### config.mk
export PLATFORM = ihp-sg13g2
export DESIGN_NAME = freq_meas_ctrl
export DESIGN_NICKNAME = d
export VERILOG_FILES = /design/src/rtl/freq_meter_pkg.sv /design/src/rtl/sig_edge_sync.sv /design/src/rtl/freq_meas_ctrl.sv
export SDC_FILE = /design/constraint.sdc
export NUM_CORES = 1
export LEC_CHECK = 0
export BUFFER_PORTS_ARGS = -buffer_cell sg13g2_buf_2
export CORE_MARGIN = 30
export CORE_UTILIZATION = 50
export CTS_CLUSTER_DIAMETER = 200
export DETAILED_ROUTE_END_ITERATION = 7
export GPL_ROUTABILITY_DRIVEN = 0
export PLACE_DENSITY = 0.68
export SYNTH_ARGS = -nofsm -noshare
export SYNTH_HDL_FRONTEND = slang
export SYNTH_SLANG_ARGS = --single-unit
### constraint.sdc
create_clock -name i_clk -period 1.9 [get_ports i_clk]
set_input_delay 0.57 -clock i_clk [delete_from_list [all_inputs] [get_ports i_clk]]
set_output_delay 0.57 -clock i_clk [all_outputs]
set_load 0.01 [all_outputs]
### src/rtl/freq_meter_pkg.sv
// Shared definitions for the auto-ranging frequency meter: range codes, sequencer states, gate multipliers.
// Latency: n/a (constants and a pure combinational helper).
// Backpressure: n/a.
package freq_meter_pkg;

  localparam logic [1:0] RANGE_100K = 2'b00;
  localparam logic [1:0] RANGE_10K  = 2'b01;
  localparam logic [1:0] RANGE_1K   = 2'b10;

  localparam int MULT_100K = 1;
  localparam int MULT_10K  = 10;
  localparam int MULT_1K   = 100;

  typedef enum logic [2:0] {
    ST_IDLE  = 3'd0,
    ST_CLEAR = 3'd1,
    ST_GATE  = 3'd2,
    ST_LATCH = 3'd3,
    ST_HOLD  = 3'd4
  } meas_state_t;

  // Gate multiplier for a range code; the unused code 11 behaves like 01.
  function automatic int gate_mult(input logic [1:0] code);
    int m;
    case (code)
      RANGE_100K: m = MULT_100K;
      RANGE_1K:   m = MULT_1K;
      default:    m = MULT_10K;
    endcase
    return m;
  endfunction

endpackage

### src/rtl/sig_edge_sync.sv
// Brings the asynchronous measured signal into the clk domain and emits a one-cycle pulse per rising edge.
// Latency: edge pulse appears 3 clk after the input rises (2 sync flops + registered detect).
// Backpressure: none; every clean rising edge produces exactly one pulse.
module sig_edge_sync (
  input  logic i_clk,
  input  logic i_reset_n,
  input  logic i_sig,
  output logic o_edge
);

  logic r_sync1;
  logic r_sync2;
  logic r_sync2_d;
  logic r_edge;

  // Two-stage synchronizer, previous-value flop and registered rising-edge pulse.
  always_ff @(posedge i_clk or negedge i_reset_n) begin
    if (!i_reset_n) begin
      r_sync1   <= 1'b0;
      r_sync2   <= 1'b0;
      r_sync2_d <= 1'b0;
      r_edge    <= 1'b0;
    end else begin
      r_sync1   <= i_sig;
      r_sync2   <= r_sync1;
      r_sync2_d <= r_sync2;
      r_edge    <= r_sync2 & ~r_sync2_d;
    end
  end

  assign o_edge = r_edge;

endmodule

### src/rtl/freq_meas_ctrl.sv
// Measurement sequencer: clear -> gate -> latch -> hold, counting synchronized signal edges over a range-dependent gate.
// Latency: result_valid and verdict pulses arrive gate_len+2 clk after the start/restart request is sampled.
// Backpressure: none; a start request in any state aborts the current measurement and restarts from CLEAR.
module freq_meas_ctrl
  import freq_meter_pkg::*;
#(
  parameter int CNT_W       = 14,
  parameter int GATE_BASE   = 50000,
  parameter int OVER_THRESH = 9999,
  parameter int LOW_THRESH  = 1000,
  parameter int HOLD_CYCLES = 1000
) (
  input  logic             i_clk,
  input  logic             i_reset_n,
  input  logic             i_sig_in,
  input  logic [1:0]       i_range_sel,
  input  logic             i_c_start,
  output logic             o_cnt_over,
  output logic             o_cnt_low,
  output logic [CNT_W-1:0] o_result,
  output logic [1:0]       o_result_range,
  output logic             o_result_valid,
  output logic             o_busy
);

  localparam int TMR_W = $clog2(MULT_1K * GATE_BASE);
  localparam logic [CNT_W-1:0] CNT_MAX   = '1;
  localparam logic [TMR_W-1:0] HOLD_LAST = TMR_W'(HOLD_CYCLES - 1);
  localparam logic [31:0]      OVER_LIM  = 32'(OVER_THRESH);
  localparam logic [31:0]      LOW_LIM   = 32'(LOW_THRESH);

  meas_state_t      r_state;
  logic [TMR_W-1:0] r_timer;
  logic [CNT_W-1:0] r_count;
  logic [1:0]       r_range;
  logic [CNT_W-1:0] r_result;
  logic [1:0]       r_result_range;
  logic             r_valid;
  logic             r_over;
  logic             r_low;
  logic             r_busy;

  logic             w_edge;
  logic [TMR_W-1:0] w_gate_last;
  logic [31:0]      w_count32;

  sig_edge_sync u_sync (
    .i_clk     (i_clk),
    .i_reset_n (i_reset_n),
    .i_sig     (i_sig_in),
    .o_edge    (w_edge)
  );

  // Last gate-timer value for the range captured in CLEAR, and the count widened for threshold compares.
  always_comb begin
    w_gate_last = TMR_W'(GATE_BASE * gate_mult(r_range) - 1);
    w_count32   = 32'(r_count);
  end

  // Sequencer FSM with gate/hold timer, saturating edge counter and registered outputs.
  // The timer is reused to count HOLD cycles since GATE and HOLD never overlap.
  always_ff @(posedge i_clk or negedge i_reset_n) begin
    if (!i_reset_n) begin
      r_state        <= ST_IDLE;
      r_timer        <= '0;
      r_count        <= '0;
      r_range        <= 2'b00;
      r_result       <= '0;
      r_result_range <= 2'b00;
      r_valid        <= 1'b0;
      r_over         <= 1'b0;
      r_low          <= 1'b0;
      r_busy         <= 1'b0;
    end else begin
      r_valid <= 1'b0;
      r_over  <= 1'b0;
      r_low   <= 1'b0;
      if (i_c_start) begin
        // Start or abort: anything in flight is discarded, no verdicts emitted.
        r_state <= ST_CLEAR;
        r_busy  <= 1'b1;
      end else begin
        case (r_state)
          ST_IDLE: begin
            r_busy <= 1'b0;
          end
          ST_CLEAR: begin
            r_count <= '0;
            r_timer <= '0;
            r_range <= i_range_sel;
            r_state <= ST_GATE;
            r_busy  <= 1'b1;
          end
          ST_GATE: begin
            if (w_edge && (r_count != CNT_MAX)) begin
              r_count <= r_count + 1'b1;
            end
            if (r_timer == w_gate_last) begin
              r_state <= ST_LATCH;
            end else begin
              r_timer <= r_timer + 1'b1;
            end
            r_busy <= 1'b1;
          end
          ST_LATCH: begin
            r_result       <= r_count;
            r_result_range <= r_range;
            r_valid        <= 1'b1;
            if (w_count32 > OVER_LIM) begin
              r_over <= 1'b1;
            end else if (w_count32 < LOW_LIM) begin
              r_low <= 1'b1;
            end
            r_timer <= '0;
            r_state <= ST_HOLD;
            r_busy  <= 1'b0;
          end
          ST_HOLD: begin
            if (r_timer == HOLD_LAST) begin
              r_state <= ST_CLEAR;
              r_busy  <= 1'b1;
            end else begin
              r_timer <= r_timer + 1'b1;
              r_busy  <= 1'b0;
            end
          end
          default: begin
            r_state <= ST_IDLE;
            r_busy  <= 1'b0;
          end
        endcase
      end
    end
  end

  assign o_cnt_over     = r_over;
  assign o_cnt_low      = r_low;
  assign o_result       = r_result;
  assign o_result_range = r_result_range;
  assign o_result_valid = r_valid;
  assign o_busy         = r_busy;

endmodule

* Word level (Yosys, flattened, before mapping)
Cells that the tools add are included.
Cells by class: add/subtract/negate cells 3, multiply operators 1, div/mod/pow operators 0, $lt $le $gt $ge 2, eq/ne operators 14, shifts and indexed selects 0, muxes and demuxes 22, bitwise operators 3, reduce and logical (&&, ||, !) cells 12
Operator list (count):
- 23-bit one-hot mux with 3 select lines | 1
- 23-bit two-way mux | 2
- 14-bit one-hot mux with 2 select lines | 1
- 23-bit by 1-bit adder with 23-bit output (second input constant) | 1
- 23-bit by 10-bit == test with 1-bit output (second input constant) | 1
- 23-bit == test | 1
- 23-bit by 2-bit subtractor with 23-bit output (second input constant) | 1
- 12-bit by 7-bit multiplier with 19-bit output (first input constant) | 1
- 3-bit one-hot mux with 5 select lines | 1
- 14-bit by 1-bit adder with 14-bit output (second input constant) | 1
- 14-bit greater-than comparator (second input constant) | 1
- 14-bit by 10-bit less-than comparator with 1-bit output (second input constant) | 1
- 14-bit two-way mux | 1
- 14-bit != test (second input constant) | 1
- 7-bit one-hot mux with 2 select lines | 1
- 1-bit two-way mux | 11
- 3-bit two-way mux | 3
- 2-bit != test (second input constant) | 4
- 3-bit by 2-bit == test with 1-bit output (second input constant) | 2
- 3-bit != test (second input constant) | 2
- 3-bit AND reduction | 2
- 2-bit AND reduction | 2
- 4-bit AND reduction | 1
- 2-bit OR reduction | 2
- other kinds (11) | 12
Storage, ports and cells: flip-flop bits (word level) 66, latch bits 0, RAM bits 0, bits in read-only memories 0, logic and storage cells 71, memories 0

* Logic depth before layout (Yosys ltp)
Gate-level depths: netlist (run 1).
depth after elaboration 8, gate-level depth with buffers 9, depth with buffers taken out 6

* Hierarchy
From an unflattened synthesis (run 1), not the netlist that was laid out.
Second synthesis, totals: cells, all modules 332, area total of the unflattened synthesis 6005.6 µm²
By module, submodules not included:
- freq_meas_ctrl | instances 1, cells an instance 327, area an instance 5797.0 µm², seq. area each 3037.3 µm²
- sig_edge_sync | instances 1, cells an instance 5, area an instance 208.7 µm², seq. area each 196.0 µm²

* Least setup slack after synthesis (run 1)
OpenSTA, ideal clock, no wires.
kind input to register, start input i_c_start, end register r_count[12], setup time 0.118 ns, arrival 1.298 ns, data required time 1.782 ns, path slack 0.484 ns, cell stages on the path 6, cell sequence or2_1 > a21oi_1 > nand2_1 > nor2_1 > nand2_1 > mux2_1
Between the ends: word-level cells in the longest chain between the ends 2
RTL lines:
- start, declared | RTL line freq_meas_ctrl.sv:17 | input logic i_c_start,
- 1-bit NOT (no line)
- 3-bit AND reduction (no line)
- end signal, assigned | RTL line freq_meas_ctrl.sv:96 | r_count <= r_count + 1'b1;
- end, declared | RTL line freq_meas_ctrl.sv:34 | logic [CNT_W-1:0] r_count;
Every way passes these cells. A chain may end at the register's enable or synchronous reset.

* Worst setup path in the final report (run 1)
start register r_count[5], end register r_count[0]
Between the ends: word-level cells in the longest chain between the ends 4
RTL lines:
- 14-bit != test | RTL line freq_meas_ctrl.sv:95 | if (w_edge && (r_count != CNT_MAX)) begin
- 1-bit logical AND | RTL line freq_meas_ctrl.sv:95
- 2-bit != test (no line)
- 3-bit AND reduction (no line)
Every way passes these cells.

==> flow_summary.ini, run 1 <==
[route]
dr.first_iter.drc_count = 154
post-route-drc-count = 0
routedWlPerCell_um = 24.8
drt-pass1-iter-count = 4
totalWireLength_um = 10600
vias = 2773
vias_per_cell = 6.46
ant_nets = 0

[placed_design]
dpl_cell_area_um2 = 6410
place_ws_ps = 261
port-buffer-count = 25
place_hpwl_um = 7880
post-place-cells = 398

[final_layout]
post-route-util_pct = 59.4
final_common_cell = dfrbpq_1
drive_above_1_share_pct = 11.4
nNetsFinal = 423
num-fill-cells = 624
area_growth_pct = 14.1
final_area_um2 = 6880
mostFrequentLayoutCells = dfrbpq_1 (66), o21ai_1 (42), inv_1 (34)
stdcell_count = 429
diodes = 0

[setup_path]
cp_max_fo = 8
required_ps = 2110
timing.rr.start = r_count[5]$_DFFE_PN0P_
cp-start-kind = flip-flop
worst-r2r-setup-slack_ps = 330
reg2reg_depth = 6
critPathCaptureType = flip-flop
crit_type = flip-flop to flip-flop
r2r-end = r_count[0]$_DFFE_PN0P_
arrival_ps = 1780

[synthesis]
syn_nets = 356
synth_seq_cells = 66
syn_inst = 350
synth_warnings = 1
synth_cell_types = 30
avgSynthCellArea_um2 = 17.2
synth-seq-area-share_pct = 53.6
synth_area_um2 = 6030

[global_route]
grt_overflow = 0
grt_pass1_wl_um = 17000
grt_max_degree = 17
grtUsageTotal_pct = 5.18
antenna_found_initial = 0
grt_pass1_vias = 2794

[timing]
min_period_over_period_pct = 82.5
drv_fanout = 1
fmax_mhz = 638
worstMarginPinSlew_ps = 410
holdWs_ps = 197
rsz0062_at_grt = false
setup_viol = 0
maxSlewViolCount = 0
setup_slack_ps = 333
tns_ps = 0
clock_skew_ps = 2.88
relSlewSlack_pct = 83.7
hold_violations = 0
period_needed_ps = 1570

[cts]
cts_tree = built
clk_pin_slew_worst_paths_ps = 30
ctsResizeCount = 0
holdBufCountCts = 0
clock_sinks = 66
cts-buffers-inserted = 17
htree_levels = 4
insertion_delay_ps = 330
cts-root-to-sink-buffers = 2
cts-root-buf = buf_4
cts_setup_buffers = 0

[min_path]
holdCritPathClass = flip-flop to flip-flop
min_to = u_sync.r_sync2$_DFF_PN0_
min-delay-start = u_sync.r_sync1$_DFF_PN0_
hold_depth = 0

[floorplan]
die-height_um = 170
placement_rows = 28
die_width_um = 170
floorplan.initialDensity_pct = 52.0
core_um2 = 11600
taps = 0
ioPinCount = 26
die_area_um2 = 28800

[flow_run]
maxCapViolCount = 0

[power]
finalPower_mw = 3.27
leakagePower_nw = 327
ir_drop_mv = 4.95
p_per_area_nw_per_um2 = 475

[run_status]
violations = fanout limit
run_status = complete, but fails checks
[registers in the layout, summed over array words and instances (netlist names), 2 cells and up]
signal,flops
o_result_range,2
r_count,14
r_timer,23
r_range,2
r_state,3
o_result,14
[power breakdown]
group | internal [mW] | switching [mW]
logic | 0.0809 | 0.104
clock network | 0.656 | 0.412
registers | 1.97 | 0.0429
total | 2.71 | 0.560
[final cells by class]
| cell class | instances | area (um2) | share of cell area, % |
|---|---|---|---|
| Sequential cell | 66 | 3230 | 47.0 |
| Multi-Input combinational cell | 253 | 2590 | 37.7 |
| Timing Repair Buffer | 59 | 479 | 6.96 |
| Clock buffer | 17 | 392 | 5.70 |
| Inverter | 20 | 109 | 1.58 |
| Clock inverter | 14 | 76.2 | 1.11 |
[cells in the mapped netlist]
| master | n | area (um2) |
|---|---|---|
| dfrbpq_1 | 66 | 3230 |
| o21ai_1 | 42 | 381 |
| nor2_1 | 25 | 181 |
| nand2_1 | 24 | 174 |
| inv_1 | 20 | 109 |
| mux2_1 | 19 | 345 |
| nand3_1 | 16 | 145 |
| a21oi_1 | 15 | 136 |
| nor3_1 | 13 | 118 |
| nand4_1 | 12 | 131 |
| nor2b_1 | 12 | 109 |
| nand2b_1 | 11 | 99.8 |
| a22oi_1 | 9 | 97.6 |
| nor4_1 | 8 | 87.1 |
| or2_1 | 8 | 72.6 |
| xnor2_1 | 7 | 102 |
| and2_1 | 6 | 54.4 |
| buf_1 | 6 | 43.5 |
| nand3b_1 | 5 | 63.5 |
| a21o_1 | 4 | 50.8 |
| and3_1 | 4 | 50.8 |
| and4_1 | 4 | 58.1 |
| buf_2 | 4 | 36.3 |
| nor3_2 | 2 | 32.7 |
| or3_1 | 2 | 25.4 |
| or4_1 | 2 | 29.0 |
| a221oi_1 | 1 | 14.5 |
| buf_4 | 1 | 14.5 |
| nor2_2 | 1 | 10.9 |
| nor4_2 | 1 | 21.8 |
[routing by layer]
layer	vias to the layer above	global-route usage, %	wire length (um)
Metal2	1274	11.4	5000
Metal5	-	0.0736	49
Metal1	1437	-	-
Metal4	3	0.0155	232
Metal3	59	9.38	5350
[kinds of logic (layout without fill, tap and decap cells)]
kind of cell | Yosys count | in the layout | synth area share, %
and+or+nand+nor | 156 | 156 | 24.3
AOI/OAI and AO/OA | 71 | 71 | 11.3
DFF | 66 | 66 | 53.6
buffers and inverters | 31 | 110 | 3.37
muxes | 19 | 19 | 5.72
xor gates and xnor gates | 7 | 7 | 1.69
[critical path, stage by stage, from the launching register on]
cell,delay [ps]
dfrbpq_1,240
nand3_1,190
nor3_1,240
and4_1,290
a21o_1,240
or2_1,160
o21ai_1,80
[how the worst max path moves through the flow]
stage                             from                      end  slack, ps  cells after the start
3_3_place_gp                 i_c_start  r_count[12]$_DFFE_PN0P_        300                      7
6_report        r_count[5]$_DFFE_PN0P_   r_count[0]$_DFFE_PN0P_        330                      6
2_1_floorplan                i_c_start  r_count[12]$_DFFE_PN0P_        480                      6
5_1_grt        r_timer[13]$_DFFE_PN0P_  r_timer[22]$_DFFE_PN0P_        130                      6
4_1_cts        r_timer[13]$_DFFE_PN0P_  r_timer[22]$_DFFE_PN0P_        300                      6
3_5_place_dp                 i_c_start  r_count[12]$_DFFE_PN0P_        260                      7
Note: power is estimated with default switching activity, not from simulation.
==> inputs of run 2 (changes only) <==
ABC_AREA = 1   (was unset)
clock period = 1.6 ns   (was 1.9 ns; I/O delays follow)
==> run 2 against run 1 <==
The flow finishes with violations (fanout limit, setup timing). Largest cell class unchanged. Global-route usage about the same. Sequential share of layout area shrank 1.8 points. Flip-flop and latch count unchanged. Clock power rose by 18%. Fmax down 5.6%. Critical endpoint is now r_count[4]$_DFFE_PN0P_.
==> flow_summary.ini, run 2 <==
[timing]
setup_viol = 13
clock_skew_ps = 5.78
holdWs_ps = 199
tns_ps = -302
hold_violations = 0
fmax_mhz = 602
min_period_over_period_pct = 104
worstMarginPinSlew_ps = 234
setup_slack_ps = -60.2
maxSlewViolCount = 0
drv_fanout = 1
period_needed_ps = 1660
relSlewSlack_pct = 90.7
rsz0062_at_grt = true

[final_layout]
stdcell_count = 512
final_area_um2 = 7170
mostFrequentLayoutCells = dfrbpq_1 (64), buf_1 (64), inv_1 (61)
post-route-util_pct = 62.7
largest_register_ffs = 23
nNetsFinal = 506
diodes = 0
max_flop_register = r_timer
area_growth_pct = 22.0
drive_above_1_share_pct = 18.2

[route]
wl_metal2_um = 5370
metal4WireLength_um = 309
routedWlPerCell_um = 21.0
vias_per_cell = 5.60
post-route-drc-count = 0
metal3_wirelength_um = 5050
drt-pass1-iter-count = 4
ant_nets = 0
totalWireLength_um = 10700
vias = 2867
dr.first_iter.drc_count = 136

[synthesis]
synthTopCellsByArea = dfrbpq_1 (55%), nor2_1 (7.5%), nand2_1 (6.6%)
synth-seq-area-share_pct = 55.1
synth_warnings = 1
synth_top_area_share_pct = 55.1
synth_most_common_cell = dfrbpq_1
synth_commonest_cells = dfrbpq_1 (66), nor2_1 (61), nand2_1 (53)
synth_top_area_cell = dfrbpq_1
ys.flop_type = dfrbpq_1
synthMuxAreaShare_pct = 0.618
avgSynthCellArea_um2 = 15.2
synth_comb_area_leader = simple AND/OR/NAND/NOR gates
synth_area_um2 = 5870
synth_compound_area_share_pct = 8.59
synth_seq_cells = 66
synth-xor-area-share_pct = 0.494
syn_nets = 392
yosys.area_share.simple_pct = 29.0
synth_cell_types = 23
syn_inst = 386

[power]
p_clk_share_pct = 29.8
p_per_area_nw_per_um2 = 592
finalPower_mw = 4.24
p_switching_uw = 795
ir_drop_mv = 5.30
leakagePower_nw = 306
switching_share_pct = 18.7
combPwrFrac_pct = 10.2
sequentialPowerShare_pct = 60.0
internal_power_mw = 3.45

[min_path]
holdCritPathClass = flip-flop to flip-flop

[floorplan]
taps = 0
die-height_um = 168
die_area_um2 = 28300
core_um2 = 11400
placement_rows = 28
die_width_um = 168
floorplan.initialDensity_pct = 51.4
ioPinCount = 26

[cts]
clk_pin_slew_worst_paths_ps = 30
htree_levels = 4
clock_sinks = 66
cts-buffers-inserted = 17
insertion_delay_ps = 330
cts-root-buf = buf_4
cts_tree = built
cts-root-to-sink-buffers = 2

[setup_path]
required_ps = 1810
critPathCaptureType = flip-flop
arrival_ps = 1870
cp_max_fo = 4
cp-start-kind = flip-flop
crit_type = flip-flop to flip-flop

[run_status]
run_status = complete, but fails checks
violations = fanout limit, setup timing

[global_route]
antenna_found_initial = 0
grt_pass1_vias = 2854
grt_max_degree = 17
grt_pass1_wl_um = 16900
grtUsageTotal_pct = 5.18
grt_overflow = 0

[placed_design]
dpl_cell_area_um2 = 6440
place_hpwl_um = 8110
port-buffer-count = 25
post-place-cells = 461
place_ws_ps = -25.5

[flow_run]
maxCapViolCount = 0
[run 2: what timing repair did]
action / in CTS / in global routing
setup buffers: 0 / 20
hold buffers: 0 / 0
resized for setup: 3 / 25
pin swaps: 1 / 5
endpoints found under the setup margin: 11 / 34
[run 2: power groups by stage]
stage          registers (mW)  clock network (mW)  logic (mW)
2_1_floorplan            2.58                   0       0.183
3_3_place_gp             2.56                   0       0.410
3_5_place_dp             2.56                   0       0.423
4_1_cts                  2.54                1.29       0.426
5_1_grt                  2.56                1.36       0.492
6_report                 2.54                1.26       0.434
[run 2: area by class of cell]
type | count | area [um2]
multi-input combinational | 261 | 2320
fill | 600 | 4270
clock buffer | 17 | 392
sequential | 66 | 3240
timing repair buffer | 102 | 853
inverter | 52 | 292
clock inverter | 14 | 76.2
[run 2: logic make-up (layout without fill, tap and decap cells)]
kind of cell,count (synthesis),after routing
AND/OR/NAND/NOR,202,202
flip-flops,66,66
buffers and inverters,59,185
AO/OA/AOI/OAI,55,55
XOR/XNOR,2,2
multiplexers,2,2
[run 2: final timing paths]
| check | cells after the start | start | end | slack, ps |
|---|---|---|---|---|
| setup / recovery | 17 | r_count[1]$_DFFE_PN0P_ | r_count[4]$_DFFE_PN0P_ | -60 |
| hold / removal | 0 | u_sync.r_sync1$_DFF_PN0_ | u_sync.r_sync2$_DFF_PN0_ | 200 |
| setup reg to reg | 17 | r_count[1]$_DFFE_PN0P_ | r_count[4]$_DFFE_PN0P_ | -60 |
| hold reg to reg | 0 | u_sync.r_sync1$_DFF_PN0_ | u_sync.r_sync2$_DFF_PN0_ | 200 |
| max in group asynchronous | 3 | i_reset_n | r_count[7]$_DFFE_PN0P_ | 810 |
| min in group asynchronous | 1 | i_reset_n | o_result[7]$_DFFE_PN0P_ | 350 |
[run 2: critical path, cell delays in order, from the launching register on]
cell	delay, ps
dfrbpq_1	190
nand3_1	120
nor2_2	100
nand2_2	60
nor2_2	70
nand2_2	60
nor2_2	70
nand2_2	70
nor2_2	70
nand2_2	70
nor2_2	90
nand2_2	60
nor2_2	50
o21ai_1	90
nand2_2	100
buf_2	130
nand2_1	70
o21ai_1	40
[run 2: routing by layer]
layer,track usage [%],share of wire [%]
Metal2,12.0,50
Metal3,9.02,47
Metal4,0,2.9
Metal5,0,0
==> inputs of run 3 (changes only) <==
CELL_PAD_IN_SITES_DETAIL_PLACEMENT = 1   (was unset)
CELL_PAD_IN_SITES_GLOBAL_PLACEMENT = 2   (was unset)
CORE_UTILIZATION = 39   (was 50)
PLACE_DENSITY = 0.79   (was 0.68)
==> run 3 against run 2 <==
The run still ends with fanout limit, setup timing unresolved. Non-clock buffer count fell by 6. Clock power barely moved. Cell count fell by 1.2%. Power rose by 1.2%. Combinational power rose by 6.9%. Clock-buffer cell count did not move. Die area rose by 18%. Setup slack got worse by 21 ps. First-iteration DRC count fell by 40%. Via count fell by 0.17%. Largest cell class unchanged.
==> flow_summary.ini, run 3 (synthesis results as in run 2) <==
[run_status]
run_status = complete, but fails checks
violations = fanout limit, setup timing

[placed_design]
dpl_cell_area_um2 = 6520
post-place-cells = 459
port-buffer-count = 25
place_ws_ps = -64.2
place_hpwl_um = 9090

[cts]
insertion_delay_ps = 330
clock_sinks = 66
clk_pin_slew_worst_paths_ps = 30
cts_tree = built
cts-buffers-inserted = 17
htree_levels = 4
cts-root-buf = buf_4
cts-root-to-sink-buffers = 2
holdBufCountCts = 0

[final_layout]
drive_above_1_share_pct = 21.7
mostFrequentLayoutCells = dfrbpq_1 (65), inv_1 (63), nor2_1 (53)
final_common_cell = dfrbpq_1
diodes = 0
area_growth_pct = 24.3
num-fill-cells = 1053
max_flop_register = r_timer
largest_register_ffs = 23
nNetsFinal = 500
final_area_um2 = 7300
stdcell_count = 506

[setup_path]
critPathLaunch = r_count[2]$_DFFE_PN0P_
crit_type = flip-flop to flip-flop
worst-r2r-setup-slack_ps = -80
timing.rr.start = r_count[2]$_DFFE_PN0P_
arrival_ps = 1900
critPathCaptureType = flip-flop
cp-start-kind = flip-flop
required_ps = 1820
reg2reg_depth = 18
cp_max_fo = 6
r2r-end = r_count[4]$_DFFE_PN0P_

[timing]
min_period_over_period_pct = 105
maxSlewViolCount = 0
clock_skew_ps = 3.00
hold_violations = 0
rsz0062_at_grt = true
drv_fanout = 1
period_needed_ps = 1680
setup_slack_ps = -80.9
worstMarginPinSlew_ps = 371
fmax_mhz = 595
setup_viol = 14
relSlewSlack_pct = 85.2
holdWs_ps = 198

[flow_run]
maxCapViolCount = 0

[min_path]
min_to = u_sync.r_sync2$_DFF_PN0_
holdCritPathClass = flip-flop to flip-flop
min-delay-start = u_sync.r_sync1$_DFF_PN0_
hold_depth = 0

[floorplan]
die_area_um2 = 33400
placement_rows = 32
taps = 0
floorplan.initialDensity_pct = 39.7
die-height_um = 183
core_um2 = 14800
die_width_um = 183
ioPinCount = 26

[route]
vias = 2862
dr.first_iter.drc_count = 81
ant_nets = 0
totalWireLength_um = 12200
post-route-drc-count = 0
drt-pass1-iter-count = 4
vias_per_cell = 5.66
routedWlPerCell_um = 24.0

[global_route]
grtUsageTotal_pct = 5.05
metal4_usage_pct = 0
antenna_found_initial = 0
globalRoutemetal3Util_pct = 8.31
grt_overflow = 0
grt_max_degree = 17
grt_pass1_wl_um = 19400
grt_pass1_vias = 3094
grtUsagemetal2_pct = 12.3
busiest_layer = Metal2

[power]
finalPower_mw = 4.29
ir_drop_mv = 7.67
leakagePower_nw = 456
p_per_area_nw_per_um2 = 588
## run 3: what timing repair did
action                     in CTS  in global routing
setup endpoints to repair      14                 34
setup buffers                   1                 15
pin swaps                       0                  7
cloned                          0                  0
resized for setup               6                 33
## run 3: layer usage
layer	vias up	wire [um]
Metal3	26	5450
Metal5	-	1
Metal4	2	74
Metal1	1538	-
Metal2	1296	6630
## run 3: power by group
| group | internal, mW | switching (mW) |
|---|---|---|
| registers | 2.48 | 0.0628 |
| logic | 0.207 | 0.257 |
| clock network | 0.779 | 0.503 |
## run 3: stage by stage
| stage | TNS, ps | utilization, % |
|---|---|---|
| 3_5_place_dp | -132 | 44.0 |
| 4_1_cts | -63.4 | 47.4 |
| 5_1_grt | -3390 | 49.3 |
| 6_report | -557 | 49.3 |
| 2_1_floorplan | 0 | - |
| 3_3_place_gp | 0 | 44.0 |
## run 3: critical path: stages (launching register included)
cell,delay [ps]
dfrbpq_1,190
nand3_1,130
nor2_2,100
nand2_2,70
nor2_2,70
nand2_2,60
nor2_2,70
nand2_2,60
nor2_2,70
nand2_2,60
nor2_2,80
nand2_2,70
nor2_2,60
o21ai_1,90
nand2_2,70
buf_8,90
buf_16,70
buf_1,70
o21ai_1,50
## run 3: final cells by class
type	instances	area [um2]	share of cell area (%)
Sequential cell	66	3240	44.3
Multi-Input combinational cell	261	2360	32.3
Timing Repair Buffer	96	953	13.0
Clock buffer	17	392	5.37
Inverter	52	288	3.95
Clock inverter	14	76.2	1.04
## run 3: how the worst max path moves through the flow
stage	end	slack [ps]	cells after the start
3_3_place_gp	r_timer[18]$_DFFE_PN0P_	40	10
3_5_place_dp	r_count[3]$_DFFE_PN0P_	-60	17
4_1_cts	r_count[9]$_DFFE_PN0P_	-20	17
6_report	r_count[4]$_DFFE_PN0P_	-80	18
5_1_grt	r_count[3]$_DFFE_PN0P_	-240	18
2_1_floorplan	r_count[12]$_DFFE_PN0P_	30	17
